<file path="src/rtl/fft_mult_arbiter_if.sv">
// Bundle of the two requester ports, the shared multiplier port and the
// status outputs of fft_mult_arbiter. The slave modport is the arbiter side.
interface fft_mult_arbiter_if #(
  parameter int DATA_W    = 48,
  parameter int TAG_DEPTH = 4
);
  localparam int CNT_W = $clog2(TAG_DEPTH) + 1;

  logic [DATA_W-1:0] i_req0_data;
  logic [DATA_W-1:0] i_req1_data;
  logic              i_req0_valid;
  logic              i_req1_valid;
  logic              o_req0_ready;
  logic              o_req1_ready;

  logic [DATA_W-1:0] o_mul_data;
  logic              o_mul_valid;
  logic              i_mul_ready;
  logic [DATA_W-1:0] i_mul_res;
  logic              i_mul_res_valid;
  logic              o_mul_res_ready;

  logic [DATA_W-1:0] o_rsp0_data;
  logic [DATA_W-1:0] o_rsp1_data;
  logic              o_rsp0_valid;
  logic              o_rsp1_valid;
  logic              i_rsp0_ready;
  logic              i_rsp1_ready;

  logic [CNT_W-1:0]  o_outstanding;
  logic              o_err_orphan;

  modport slave (
    input  i_req0_data, i_req1_data, i_req0_valid, i_req1_valid,
    output o_req0_ready, o_req1_ready,
    output o_mul_data, o_mul_valid,
    input  i_mul_ready, i_mul_res, i_mul_res_valid,
    output o_mul_res_ready,
    output o_rsp0_data, o_rsp1_data, o_rsp0_valid, o_rsp1_valid,
    input  i_rsp0_ready, i_rsp1_ready,
    output o_outstanding, o_err_orphan
  );

  modport master (
    output i_req0_data, i_req1_data, i_req0_valid, i_req1_valid,
    input  o_req0_ready, o_req1_ready,
    input  o_mul_data, o_mul_valid,
    output i_mul_ready, i_mul_res, i_mul_res_valid,
    input  o_mul_res_ready,
    input  o_rsp0_data, o_rsp1_data, o_rsp0_valid, o_rsp1_valid,
    output i_rsp0_ready, i_rsp1_ready,
    input  o_outstanding, o_err_orphan
  );
endinterface

</file>
<file path="src/rtl/fft_mult_arbiter.sv">
// Two-requester round-robin front end for a shared in-order multiplier.
// Granted words go through a single issue register; the requester ID of each
// issued word is queued in a tag FIFO so results can be routed back in order.
module fft_mult_arbiter #(
  parameter int DATA_W    = 48,
  parameter int TAG_DEPTH = 4
) (
  input logic               i_clk,
  input logic               i_rst_n,
  fft_mult_arbiter_if.slave bus
);
  localparam int PTR_W = $clog2(TAG_DEPTH);
  localparam int CNT_W = PTR_W + 1;

  // issue register (stage p1) feeding the multiplier
  logic              mul_vld_p1;
  logic [DATA_W-1:0] mul_data_p1;

  // arbitration and tag FIFO state
  logic              last_gnt;
  logic              tag_mem [TAG_DEPTH];
  logic [PTR_W-1:0]  wr_ptr;
  logic [PTR_W-1:0]  rd_ptr;
  logic [CNT_W-1:0]  tag_cnt;
  logic              err_orphan;

  logic slot_free;
  logic fifo_full;
  logic fifo_empty;
  logic can_grant;
  logic gnt0;
  logic gnt1;
  logic push;
  logic head_tag;
  logic res_ready;
  logic pop;
  logic orphan;
  logic rsp0_vld;
  logic rsp1_vld;

  // Grant decision: the requester not granted last wins a tie; nothing is
  // granted while reset is held, the slot is busy or every tag is in flight.
  always_comb begin
    slot_free = !mul_vld_p1 || bus.i_mul_ready;
    fifo_full = (tag_cnt == CNT_W'(TAG_DEPTH));
    can_grant = i_rst_n && slot_free && !fifo_full;
    gnt0      = can_grant && bus.i_req0_valid && (!bus.i_req1_valid || last_gnt);
    gnt1      = can_grant && bus.i_req1_valid && (!bus.i_req0_valid || !last_gnt);
    push      = gnt0 || gnt1;
  end

  // Result routing by head tag; with no tag queued the result is swallowed
  // and flagged as an orphan.
  always_comb begin
    fifo_empty = (tag_cnt == '0);
    head_tag   = tag_mem[rd_ptr];
    rsp0_vld   = i_rst_n && !fifo_empty && !head_tag && bus.i_mul_res_valid;
    rsp1_vld   = i_rst_n && !fifo_empty &&  head_tag && bus.i_mul_res_valid;
    res_ready  = i_rst_n && (fifo_empty || (head_tag ? bus.i_rsp1_ready : bus.i_rsp0_ready));
    pop        = bus.i_mul_res_valid && res_ready && !fifo_empty;
    orphan     = i_rst_n && bus.i_mul_res_valid && fifo_empty;
  end

  // ---- stage p0 -> p1: load the issue register with the granted word ----
  // Issue register: loads on grant, drains when the multiplier takes the word.
  always_ff @(posedge i_clk) begin
    if (!i_rst_n) begin
      mul_vld_p1  <= 1'b0;
      mul_data_p1 <= '0;
    end else if (push) begin
      mul_vld_p1  <= 1'b1;
      mul_data_p1 <= gnt1 ? bus.i_req1_data : bus.i_req0_data;
    end else if (slot_free) begin
      mul_vld_p1  <= 1'b0;
    end
  end

  // Tag storage: records which requester owns each issued word.
  always_ff @(posedge i_clk) begin
    if (push) begin
      tag_mem[wr_ptr] <= gnt1;
    end
  end

  // Control state: FIFO pointers and count, round-robin pointer, orphan flag.
  always_ff @(posedge i_clk) begin
    if (!i_rst_n) begin
      wr_ptr     <= '0;
      rd_ptr     <= '0;
      tag_cnt    <= '0;
      last_gnt   <= 1'b1;
      err_orphan <= 1'b0;
    end else begin
      if (push) begin
        wr_ptr   <= wr_ptr + 1'b1;
        last_gnt <= gnt1;
      end
      if (pop) begin
        rd_ptr <= rd_ptr + 1'b1;
      end
      tag_cnt <= tag_cnt + CNT_W'(push) - CNT_W'(pop);
      if (orphan) begin
        err_orphan <= 1'b1;
      end
    end
  end

  assign bus.o_req0_ready    = gnt0;
  assign bus.o_req1_ready    = gnt1;
  assign bus.o_mul_valid     = mul_vld_p1;
  assign bus.o_mul_data      = mul_data_p1;
  assign bus.o_mul_res_ready = res_ready;
  assign bus.o_rsp0_valid    = rsp0_vld;
  assign bus.o_rsp1_valid    = rsp1_vld;
  assign bus.o_rsp0_data     = bus.i_mul_res;
  assign bus.o_rsp1_data     = bus.i_mul_res;
  assign bus.o_outstanding   = tag_cnt;
  assign bus.o_err_orphan    = err_orphan;
endmodule
</file>
<file path="src/flat_wrapper.sv">
// flat-port wrapper written by rule: the top's interface ports become plain ports
module fft_mult_arbiter_flat 
#(
  parameter int DATA_W    = 48,
  parameter int TAG_DEPTH = 4
)
  (i_clk, i_rst_n, bus_i_req0_data, bus_i_req1_data, bus_i_req0_valid, bus_i_req1_valid, bus_o_req0_ready, bus_o_req1_ready, bus_o_mul_data, bus_o_mul_valid, bus_i_mul_ready, bus_i_mul_res, bus_i_mul_res_valid, bus_o_mul_res_ready, bus_o_rsp0_data, bus_o_rsp1_data, bus_o_rsp0_valid, bus_o_rsp1_valid, bus_i_rsp0_ready, bus_i_rsp1_ready, bus_o_outstanding, bus_o_err_orphan);
  fft_mult_arbiter_if #(.DATA_W(DATA_W), .TAG_DEPTH(TAG_DEPTH)) bus_i ();
  input logic i_clk;
  input logic i_rst_n;
  input wire logic [$bits(bus_i.i_req0_data)-1:0] bus_i_req0_data;
  input wire logic [$bits(bus_i.i_req1_data)-1:0] bus_i_req1_data;
  input wire logic [$bits(bus_i.i_req0_valid)-1:0] bus_i_req0_valid;
  input wire logic [$bits(bus_i.i_req1_valid)-1:0] bus_i_req1_valid;
  output wire logic [$bits(bus_i.o_req0_ready)-1:0] bus_o_req0_ready;
  output wire logic [$bits(bus_i.o_req1_ready)-1:0] bus_o_req1_ready;
  output wire logic [$bits(bus_i.o_mul_data)-1:0] bus_o_mul_data;
  output wire logic [$bits(bus_i.o_mul_valid)-1:0] bus_o_mul_valid;
  input wire logic [$bits(bus_i.i_mul_ready)-1:0] bus_i_mul_ready;
  input wire logic [$bits(bus_i.i_mul_res)-1:0] bus_i_mul_res;
  input wire logic [$bits(bus_i.i_mul_res_valid)-1:0] bus_i_mul_res_valid;
  output wire logic [$bits(bus_i.o_mul_res_ready)-1:0] bus_o_mul_res_ready;
  output wire logic [$bits(bus_i.o_rsp0_data)-1:0] bus_o_rsp0_data;
  output wire logic [$bits(bus_i.o_rsp1_data)-1:0] bus_o_rsp1_data;
  output wire logic [$bits(bus_i.o_rsp0_valid)-1:0] bus_o_rsp0_valid;
  output wire logic [$bits(bus_i.o_rsp1_valid)-1:0] bus_o_rsp1_valid;
  input wire logic [$bits(bus_i.i_rsp0_ready)-1:0] bus_i_rsp0_ready;
  input wire logic [$bits(bus_i.i_rsp1_ready)-1:0] bus_i_rsp1_ready;
  output wire logic [$bits(bus_i.o_outstanding)-1:0] bus_o_outstanding;
  output wire logic [$bits(bus_i.o_err_orphan)-1:0] bus_o_err_orphan;
  assign bus_i.i_req0_data = bus_i_req0_data;
  assign bus_i.i_req1_data = bus_i_req1_data;
  assign bus_i.i_req0_valid = bus_i_req0_valid;
  assign bus_i.i_req1_valid = bus_i_req1_valid;
  assign bus_o_req0_ready = bus_i.o_req0_ready;
  assign bus_o_req1_ready = bus_i.o_req1_ready;
  assign bus_o_mul_data = bus_i.o_mul_data;
  assign bus_o_mul_valid = bus_i.o_mul_valid;
  assign bus_i.i_mul_ready = bus_i_mul_ready;
  assign bus_i.i_mul_res = bus_i_mul_res;
  assign bus_i.i_mul_res_valid = bus_i_mul_res_valid;
  assign bus_o_mul_res_ready = bus_i.o_mul_res_ready;
  assign bus_o_rsp0_data = bus_i.o_rsp0_data;
  assign bus_o_rsp1_data = bus_i.o_rsp1_data;
  assign bus_o_rsp0_valid = bus_i.o_rsp0_valid;
  assign bus_o_rsp1_valid = bus_i.o_rsp1_valid;
  assign bus_i.i_rsp0_ready = bus_i_rsp0_ready;
  assign bus_i.i_rsp1_ready = bus_i_rsp1_ready;
  assign bus_o_outstanding = bus_i.o_outstanding;
  assign bus_o_err_orphan = bus_i.o_err_orphan;
  fft_mult_arbiter #(.DATA_W(DATA_W), .TAG_DEPTH(TAG_DEPTH)) u_core (.i_clk(i_clk), .i_rst_n(i_rst_n), .bus(bus_i));
endmodule
</file>
<file path="config.mk">
export PLATFORM = asap7
export DESIGN_NAME = fft_mult_arbiter_flat
export DESIGN_NICKNAME = d
export VERILOG_FILES = /design/src/rtl/fft_mult_arbiter_if.sv /design/src/rtl/fft_mult_arbiter.sv /design/src/flat_wrapper.sv
export SDC_FILE = /design/constraint.sdc
export NUM_CORES = 1
export LEC_CHECK = 0
export BUFFER_PORTS_ARGS = -buffer_cell BUFx2_ASAP7_75t_R
export CAP_MARGIN = 15
export CELL_PAD_IN_SITES_DETAIL_PLACEMENT = 1
export CELL_PAD_IN_SITES_GLOBAL_PLACEMENT = 1
export CORE_MARGIN = 1
export CORE_UTILIZATION = 30
export CORNER = WC
export CTS_CLUSTER_DIAMETER = 5
export DETAILED_ROUTE_END_ITERATION = 8
export HOLD_SLACK_MARGIN = 8.0
export PLACE_DENSITY_LB_ADDON = 0.1
export SETUP_SLACK_MARGIN = 30.0
export SYNTH_ARGS = -nofsm -noshare
export SYNTH_HDL_FRONTEND = slang
export SYNTH_SLANG_ARGS = --single-unit
</file>
<file path="constraint.sdc">
# times in ps, capacitances in fF
create_clock -name i_clk -period 430 [get_ports i_clk]
set_clock_uncertainty 10 [all_clocks]
set_input_delay 64.5 -clock i_clk [delete_from_list [all_inputs] [get_ports i_clk]]
set_output_delay 64.5 -clock i_clk [all_outputs]
set_load 2 [all_outputs]
</file>
==> metrics.yaml, run 1 <==
setup_path:
  crit_path_end: "bus_o_mul_res_ready"
  critPathMaxFanout: 3
  worstReg2RegEnd: "u_core.bus.o_mul_data[17]"
  worstSetupPathType: "register to primary output"
  end_kind: "primary output"
  reg2reg_from: "u_core.bus.o_outstanding[1]"
  startpoint_type: "register"
  regToRegSetupSlack_ps: -27
  critical_path_arrival_ps: 394
  ff2ff_path_depth: 11
  required_ps: 356
global_routing:
  first_global_vias: 4623
  grt_max_degree: 48
  grt_pass1_wl_mm: 2.36
  grt_usage: 0.0663
  grt-ovfl-total: 0
clocking:
  clkSinkCount: 64
  cts_tree: "done"
  clock_insertion_delay_at_the_later_pin_of_the_skew_report_ps: 93
  clock_tree.buffer_depth: 2
  ctsHtreeMaxLevel: 3
  cts_clock_pin_slew_for_the_worst_setup_and_hold_paths_ps: 34
  ctsRootBufferMaster: "BUFx4_ASAP7_75t_R"
  numCtsBuffers: 9
timing:
  min_period_over_period: 1.09
  slew_viol_final: 0
  tns_ps: -848
  setup_slack_ps: -38.6
  hold_viol: 0
  setup_viol: 49
  maxSlewHeadroom: 0.309
  maxClockFrequency_mhz: 2130
  period_needed_ps: 469
  worst-slew-pin-transition_ps: 221
  rsz_0062_raised_after_global_routing: "yes"
routing:
  detail_route.vias_per_cell: 6.13
  detail-route-antenna-nets: 0
  avgRoutedWirePerCell_um: 2.08
  dr.first_iter.drc_count: 55
  dr_wl_m4_um: 133
  route.detailed.drc: 0
  drt-m2-wl_um: 651
  drtPass1Iterations: 4
  wl_mm: 1.57
  dr_total_vias: 4607
  wl_m3_um: 676
final_layout:
  synthToLayoutAreaGrowth_pct: 19.2
  layout.area.seq_um2: 18.7
  final_nets: 790
  nFillCells: 1324
  layout-drive-gt1-share: 0.602
  total_area_of_multi_input_combinational_cells_um2: 29.2
  count_of_inserted_antenna_diode_cells: 0
  post_layout_nonfiller_instances: 751
logic_synthesis:
  gate_count_after_technology_mapping: 566
  syn-cell-area_um2: 65.4
  ys_seq_area_frac: 0.285
  synth_cell_type_count: 28
  syn-mean-instance-area_um2: 0.116
  yosys_warnings: 1
  synth_fp_nets: 718
  synth_seq_cells: 64
status:
  failed_checks: "negative setup slack"
  outcome: "complete, but fails checks"
floorplanning:
  row_count: 54
  floorplan.io_pins: 306
  initial_core_util: 0.305
  floorplan.die_area_um2: 281
  core_area_um2: 214
  fp.dieH_um: 16.8
  dieWidth_um: 16.8
min_path:
  hold_path_class: "input port to register"
placement:
  dpl.hpwl_mm: 1.13
  place_congestion: 0.544
  placed_cell_count: 691
  number_of_buffers_added_on_ports: 161
pwr:
  pwr_density_cell_mw_per_mm2: 7290
  max-vdd-ir-drop_mv: 2.31
  leakagePower_nw: 1180
run:
  maxCapViolCount: 0
-- cell families after synthesis --
logic type / count (synthesis) / share of synthesized area
DFF: 64 / 0.285
xor gates and xnor gates: 3 / 0.00736
AOI/OAI and AO/OA: 126 / 0.204
buffers and inverters: 236 / 0.300
and+or+nand+nor: 137 / 0.204
-- registers in the layout, indices dropped and copies added (netlist names), named ones only --
register                  count
u_core.rd_ptr                 2
u_core.bus.o_mul_valid        1
u_core.tag_mem                4
u_core.bus.o_outstanding      3
u_core.bus.o_mul_data        48
u_core.bus.o_err_orphan       1
u_core.wr_ptr                 2
u_core.last_gnt               1
-- cell usage after synthesis --
cell type,number,area share
AND2x2_ASAP7_75t_R,35,0.047
AND2x4_ASAP7_75t_R,22,0.049
AND3x1_ASAP7_75t_R,8,0.011
AND4x1_ASAP7_75t_R,2,0.0031
AO211x2_ASAP7_75t_R,2,0.0071
AO21x1_ASAP7_75t_R,57,0.076
AO21x2_ASAP7_75t_R,1,0.0016
AO221x1_ASAP7_75t_R,1,0.0022
AOI211x1_ASAP7_75t_R,2,0.0054
AOI21x1_ASAP7_75t_R,4,0.0071
BUFx12f_ASAP7_75t_R,5,0.020
BUFx2_ASAP7_75t_R,117,0.13
BUFx3_ASAP7_75t_R,8,0.011
BUFx4f_ASAP7_75t_R,2,0.0036
BUFx6f_ASAP7_75t_R,41,0.091
DFFHQNx1_ASAP7_75t_R,64,0.29
INVx1_ASAP7_75t_R,61,0.041
INVx2_ASAP7_75t_R,1,0.00089
INVx6_ASAP7_75t_R,1,0.0018
NAND2x1_ASAP7_75t_R,58,0.078
NOR2x1_ASAP7_75t_R,5,0.0067
OA211x2_ASAP7_75t_R,50,0.089
OA21x2_ASAP7_75t_R,6,0.0094
OAI21x1_ASAP7_75t_R,3,0.0054
OR2x2_ASAP7_75t_R,1,0.0013
OR3x1_ASAP7_75t_R,5,0.0067
OR5x1_ASAP7_75t_R,1,0.0018
XNOR2x2_ASAP7_75t_R,3,0.0074
-- repair_timing --
item	in CTS	in global routing
endpoints found under the hold margin	0	1
resized for setup	63	54
hold buffers	0	1
cloned	4	3
setup buffers	21	16
pin swaps	23	53
endpoints found under the setup margin	62	64
-- through the flow --
| step | power, mW | cell area, um^2 | hold WS, ps | util | worst slack, ps |
|---|---|---|---|---|---|
| 2_1_floorplan | 0.380 | 66.1 | 80.6 | - | -24.5 |
| 3_3_place_gp | 0.381 | 66.9 | 86.4 | 0.313 | 3.28 |
| 3_5_place_dp | 0.381 | 66.9 | 87.7 | 0.313 | 4.42 |
| 4_1_cts | 0.553 | 74.1 | 8.07 | 0.346 | -43.1 |
| 5_1_grt | 0.590 | 77.9 | 15.9 | 0.364 | -56.0 |
| 6_report | 0.568 | 77.9 | 20.8 | 0.364 | -38.6 |
-- final cells by class --
cell class / count / share of cell area
multi-input combinational: 266 / 0.374
timing repair buffer: 234 / 0.278
sequential: 64 / 0.239
tap: 108 / 0.0404
inverter: 63 / 0.0367
clock buffer: 15 / 0.0296
clock inverter: 1 / 0.00131
-- worst max-delay path, stage by stage (launching register included) --
cell and delay, ps:
DFFHQNx1_ASAP7_75t_R 97, AND2x2_ASAP7_75t_R 46, AO211x2_ASAP7_75t_R 44, AO21x1_ASAP7_75t_R 40, OAI21x1_ASAP7_75t_R 13, OA21x2_ASAP7_75t_R 36
BUFx6f_ASAP7_75t_R 25
-- layer usage --
metal	up-vias	share of wire	track usage
M1	1811	-	-
M2	2312	0.42	0.147
M3	241	0.43	0.121
M4	207	0.085	0.0288
M5	36	0.063	0.0278
M6	0	0.0032	0.00334
M7	-	0	0
-- placed cells by master (no fill, tap or decap), types with 2 or more instances in the layout --
| cell type | count |
|---|---|
| NAND2x2_ASAP7_75t_R | 10 |
| AOI211x1_ASAP7_75t_R | 2 |
| BUFx6f_ASAP7_75t_R | 22 |
| AO21x1_ASAP7_75t_R | 56 |
| AO21x2_ASAP7_75t_R | 2 |
| NAND2x1_ASAP7_75t_R | 48 |
| AND3x1_ASAP7_75t_R | 7 |
| BUFx3_ASAP7_75t_R | 19 |
| INVx1_ASAP7_75t_R | 60 |
| BUFx24_ASAP7_75t_R | 2 |
| OA211x2_ASAP7_75t_R | 50 |
| BUFx12f_ASAP7_75t_R | 14 |
| OAI21x1_ASAP7_75t_R | 3 |
| XNOR2x2_ASAP7_75t_R | 3 |
| BUFx4_ASAP7_75t_R | 9 |
| AND2x4_ASAP7_75t_R | 44 |
| AOI21x1_ASAP7_75t_R | 4 |
| NOR2x1_ASAP7_75t_R | 4 |
| DFFHQNx1_ASAP7_75t_R | 64 |
| AND4x1_ASAP7_75t_R | 2 |
| BUFx4f_ASAP7_75t_R | 4 |
| AND2x2_ASAP7_75t_R | 13 |
| BUFx2_ASAP7_75t_R | 178 |
| AO211x2_ASAP7_75t_R | 2 |
| OR3x1_ASAP7_75t_R | 5 |
| OA21x2_ASAP7_75t_R | 6 |
| INVx2_ASAP7_75t_R | 2 |
-- where the power goes --
part	internal [mW]	switching, mW
logic	0.139	0.0965
clock network	0.0829	0.0544
registers	0.177	0.0178
total	0.399	0.169
-- worst min-delay path by stage --
stage,start,end,slack [ps],cells past startpoint
after floorplan,bus_i_mul_ready,u_core.bus.o_mul_valid,81,2
after global placement,u_core.last_gnt,u_core.last_gnt,86,2
after detailed placement,u_core.last_gnt,u_core.last_gnt,88,2
after CTS,bus_i_mul_ready,u_core.bus.o_mul_valid,8,3
after global routing,bus_i_mul_res_valid,u_core.bus.o_err_orphan,16,3
final,bus_i_mul_res_valid,u_core.bus.o_err_orphan,21,3
Power figures use the tool's default switching activity.
==> run 2, diff against run 1 <==
Settings changed: SKIP_LAST_GASP set to 1.
==> run 2 against run 1 <==
Effect of this change: the run still ends with negative setup slack unresolved; design area fell by 0.86%; non-clock buffer count rose by 2; setup slack got worse by 1.1 ps; via count rose by 0.35%; worst hold slack got worse by 0.066 ps; wire length barely moved; core utilization fell by 0.31 points; sequential cell count did not move; largest power group unchanged.
==> metrics.yaml, run 2 (synthesis gave the netlist of run 1 again) <==
status:
  outcome: "complete, but fails checks"
  failed_checks: "negative setup slack"
placement:
  placed_cell_count: 691
  dpl.hpwl_mm: 1.13
  place_congestion: 0.544
  number_of_buffers_added_on_ports: 161
run:
  maxCapViolCount: 0
final_layout:
  layout-drive-gt1-share: 0.600
  most-common-layout-cells: "BUFx2_ASAP7_75t_R, DFFHQNx1_ASAP7_75t_R, INVx1_ASAP7_75t_R"
  count_of_inserted_antenna_diode_cells: 0
  share_of_the_core_filled_with_cells: 0.361
  final_nets: 792
  mostFrequentLayoutCell: "BUFx2_ASAP7_75t_R"
  synthToLayoutAreaGrowth_pct: 18.2
  post_layout_nonfiller_instances: 753
  largest_reg_flops: 48
clocking:
  ctsHtreeMaxLevel: 3
  ctsRootBufferMaster: "BUFx4_ASAP7_75t_R"
  cts_tree: "done"
  clock_tree.buffer_depth: 2
  numCtsBuffers: 9
  cts_clock_pin_slew_for_the_worst_setup_and_hold_paths_ps: 34
  clock_insertion_delay_at_the_later_pin_of_the_skew_report_ps: 93
  clkSinkCount: 64
routing:
  maxUsedRoutingLayer: "M6"
  detail_route.vias_per_cell: 6.14
  detail-route-antenna-nets: 0
  dr_total_vias: 4623
  drtPass1Iterations: 4
  dr_wl_m4_um: 130
  wl_mm: 1.57
  route.detailed.drc: 0
  drt-m2-wl_um: 657
  avgRoutedWirePerCell_um: 2.08
  wl_m3_um: 676
  dr.first_iter.drc_count: 73
pwr:
  pwr_density_cell_mw_per_mm2: 7340
  leakagePower_nw: 1150
  max-vdd-ir-drop_mv: 2.40
setup_path:
  critPathTopFamily: "compound AO/OA/AOI/OAI gates"
  worstSetupPathType: "register to primary output"
  end_kind: "primary output"
  critical_path_arrival_ps: 395
  path_buf_inv: 1
  startpoint_type: "register"
  slowest_stage: "DFFHQNx1_ASAP7_75t_R"
  crit_chain: "AND2x2, AO211x2, AO21x1, OAI21x1, OA21x2, BUFx6f"
  max_stage_delay_ps: 97
  critPathMaxFanout: 4
  required_ps: 356
global_routing:
  grt_max_degree: 48
  grt_usage: 0.0662
  grt_pass1_wl_mm: 2.36
  first_global_vias: 4620
  grt-ovfl-total: 0
timing:
  slew_viol_final: 0
  min_period_over_period: 1.09
  hold_viol: 0
  setup_viol: 56
  tns_ps: -908
  maxClockFrequency_mhz: 2130
  worst-slew-pin-transition_ps: 220
  maxSlewHeadroom: 0.313
  period_needed_ps: 470
  rsz_0062_raised_after_global_routing: "yes"
  setup_slack_ps: -39.7
min_path:
  hold_path_class: "input port to register"
floorplanning:
  floorplan.io_pins: 306
  row_count: 54
  fp.dieH_um: 16.8
  core_area_um2: 214
  dieWidth_um: 16.8
  initial_core_util: 0.305
  floorplan.die_area_um2: 281
[run 2: worst reg2reg max path: cells and delay by family, from the launching register on]
kind            cells  stage delay [ps]
compound gates      4              136
buf+inv             4              102
flops               1               92
simple gates        3               99
[run 2: final timing paths]
check,end,cells after the start,from,slack (ps)
worst max-delay path,bus_o_mul_res_ready,6,register,-40
worst min-delay path,u_core.bus.o_err_orphan,3,bus_i_mul_res_valid,21
worst max register to register,u_core.bus.o_mul_data[16],11,u_core.bus.o_outstanding[1],-30
worst min register to register,u_core.last_gnt,2,u_core.last_gnt,86
[run 2: power breakdown]
| part | total (mW) | switching (mW) | internal (mW) |
|---|---|---|---|
| sequential | 0.194 | 0.0176 | 0.177 |
| clock | 0.138 | 0.0549 | 0.0829 |
| combinational | 0.235 | 0.0961 | 0.138 |
[run 2: what timing repair did]
action / 4_1_cts / 5_1_grt
hold buffers: 0 / 1
endpoints found under the setup margin: 62 / 66
setup buffers: 21 / 20
pin swaps: 23 / 25
gates resized for setup: 44 / 57
gates cloned: 4 / 2
hold endpoints to repair: 0 / 1
[run 2: metal layers]
layer	up-vias	track usage
M7	-	0
M1	1815	-
M6	0	0.00334
M4	207	0.0288
M3	246	0.120
M2	2319	0.147
M5	36	0.0278
[run 2: area by class of cell]
type	count	area, um^2
clock buffers	15	2.30
clock inverters	1	0.102
fillers	1335	137
inverters	63	2.86
multi-input cells	266	28.6
flip-flops and latches	64	18.7
well taps	108	3.15
repair buffers	236	21.6
[run 2: per-stage QoR]
stage	hold slack (ps)	area [um^2]	setup slack, ps	power [mW]
floorplan	80.6	66.1	-24.5	0.380
global placement	86.4	66.9	3.28	0.381
detailed placement	87.7	66.9	4.42	0.381
CTS	8.07	73.2	-43.1	0.548
global route	15.9	77.3	-56.0	0.588
finish	20.7	77.3	-39.7	0.568
==> run 3, diff against run 2 <==
Settings changed: MAX_ROUTING_LAYER set to M5, PLACE_DENSITY set to 0.85, PLACE_DENSITY_LB_ADDON 0.1 to unset.
==> run 3 against run 2 <==
Effect of this change: the run still ends with negative setup slack unresolved; clock-buffer cell count decreased by 1; largest power group unchanged; sequential power about the same; combinational power decreased by 6%; register-to-register slack improved by 12 ps; via count decreased by 1.8%; critical path depth increased by 1; core utilization increased by 0.082 points; clock power increased by 9%.
==> metrics.yaml, run 3 (synthesis gave the netlist of run 1 again) <==
status:
  outcome: "complete, but fails checks"
  failed_checks: "negative setup slack"
final_layout:
  mostFrequentLayoutCell: "BUFx2_ASAP7_75t_R"
  synthToLayoutAreaGrowth_pct: 18.5
  post_layout_nonfiller_instances: 743
  largest_reg_flops: 48
  most-common-layout-cells: "BUFx2_ASAP7_75t_R, DFFHQNx1_ASAP7_75t_R, INVx1_ASAP7_75t_R"
  count_of_inserted_antenna_diode_cells: 0
  final_nets: 782
  nFillCells: 1295
  layout-drive-gt1-share: 0.583
placement:
  placed_cell_count: 691
  number_of_buffers_added_on_ports: 161
  dpl.hpwl_mm: 1.08
  place_congestion: 0.546
timing:
  hold_viol: 0
  slew_viol_final: 0
  rsz_0062_raised_after_global_routing: "yes"
  min_period_over_period: 1.09
  setup_viol: 50
  whs_ps: 19.3
  maxSlewHeadroom: 0.521
  maxClockFrequency_mhz: 2120
  period_needed_ps: 471
  worst-slew-pin-transition_ps: 153
  setup_slack_ps: -40.7
floorplanning:
  floorplan.io_pins: 306
  floorplan.die_area_um2: 281
  core_area_um2: 214
  row_count: 54
  dieWidth_um: 16.8
  initial_core_util: 0.305
  fp.dieH_um: 16.8
global_routing:
  grt_max_degree: 49
  grt_usage: 0.0845
  first_global_vias: 4654
  grt-ovfl-total: 0
  grt_pass1_wl_mm: 2.31
clocking:
  cts_clock_pin_slew_for_the_worst_setup_and_hold_paths_ps: 36
  numCtsBuffers: 9
  ctsHtreeMaxLevel: 3
  clock_tree.buffer_depth: 2
  ctsRootBufferMaster: "BUFx4_ASAP7_75t_R"
  clock_insertion_delay_at_the_later_pin_of_the_skew_report_ps: 93
  clkSinkCount: 64
  cts_tree: "done"
routing:
  dr_total_vias: 4542
  dr_wl_m4_um: 140
  drtPass1Iterations: 4
  route.detailed.drc: 0
  wl_m3_um: 687
  detail_route.vias_per_cell: 6.11
  wl_mm: 1.54
  drt-m2-wl_um: 570
  avgRoutedWirePerCell_um: 2.08
  dr.first_iter.drc_count: 95
  detail-route-antenna-nets: 0
setup_path:
  end_kind: "primary output"
  reg2reg_from: "u_core.bus.o_outstanding[2]"
  startpoint: "u_core.bus.o_outstanding[0]"
  worstReg2RegEnd: "u_core.bus.o_mul_data[35]"
  critical_path_arrival_ps: 396
  worstSetupPathType: "register to primary output"
  regToRegSetupSlack_ps: -17
  required_ps: 356
  startpoint_type: "register"
  critPathMaxFanout: 2
  crit_path_end: "bus_o_rsp0_valid"
  ff2ff_path_depth: 11
pwr:
  pwr_density_cell_mw_per_mm2: 7300
  total_power_mw: 0.566
  leakagePower_nw: 1200
  max-vdd-ir-drop_mv: 1.81
min_path:
  min_path_cells: 3
  hold_path_class: "input port to register"
  min-delay-start: "bus_i_mul_res_valid"
run:
  maxCapViolCount: 0
==> run 3: cell count changes in the layout (fill, tap and decap cells not counted), sizes merged <==
cell / previous run / this run
BUF: 251 / 240
INV: 64 / 65
==> run 3: worst min path at each step <==
stage                     slack (ps)                      end
after global routing              12  u_core.bus.o_err_orphan
after CTS                          9   u_core.bus.o_mul_valid
final                             19  u_core.bus.o_err_orphan
after detailed placement          89          u_core.last_gnt
after global placement            88          u_core.last_gnt
after floorplan                   81   u_core.bus.o_mul_valid
==> run 3: area by class of cell <==
type | count | area [um^2] | share of cell area
timing repair buffer | 226 | 21.1 | 0.273
multi-input combinational | 266 | 29.0 | 0.374
sequential | 64 | 18.7 | 0.241
clock inverter | 2 | 0.219 | 0.00282
inverter | 63 | 2.86 | 0.0369
clock buffer | 14 | 2.46 | 0.0318
tap | 108 | 3.15 | 0.0407
==> run 3: routing by layer <==
layer | global-route usage | vias up | share of wire
M3 | 0.122 | 258 | 0.44
M5 | 0.0389 | 0 | 0.094
M6 | - | 0 | 0
M1 | - | 1795 | -
M7 | - | - | 0
M2 | 0.128 | 2229 | 0.37
M4 | 0.0320 | 260 | 0.091
==> run 3: what timing repair did <==
item                                   in CTS  in global routing
setup endpoints to repair                  60                 64
endpoints found under the hold margin       0                  1
hold buffers                                0                  1
resized for setup                          65                 27
setup buffers                              24                  8
cloned                                      4                  1
pin swaps                                  44                 45
==> run 3: critical path, cell delays in order, from the launching register on <==
cell                  delay [ps]
DFFHQNx1_ASAP7_75t_R          89
BUFx3_ASAP7_75t_R             38
AND3x4_ASAP7_75t_R            41
BUFx6f_ASAP7_75t_R            28
NOR2x2_ASAP7_75t_R            16
BUFx3_ASAP7_75t_R             26
AND3x1_ASAP7_75t_R            36
BUFx3_ASAP7_75t_R             29
==> run 3: report_power, final <==
| part | leakage, nW | switching [mW] | internal [mW] | total [mW] |
|---|---|---|---|---|
| Sequential | 179 | 0.0175 | 0.176 | 0.194 |
| Clock | 52.2 | 0.0577 | 0.0932 | 0.151 |
| Combinational | 970 | 0.0919 | 0.128 | 0.221 |
==> run 3: per-stage QoR <==
step	utilization	cell area, um^2	TNS [ps]	setup WS (ps)
2_1_floorplan	-	66.1	-1066	-24.5
3_3_place_gp	0.313	67.1	0	10.3
4_1_cts	0.353	75.6	-595	-42.8
6_report	0.362	77.4	-628	-40.7
5_1_grt	0.362	77.4	-1482	-57.3
3_5_place_dp	0.313	67.1	0	6.24
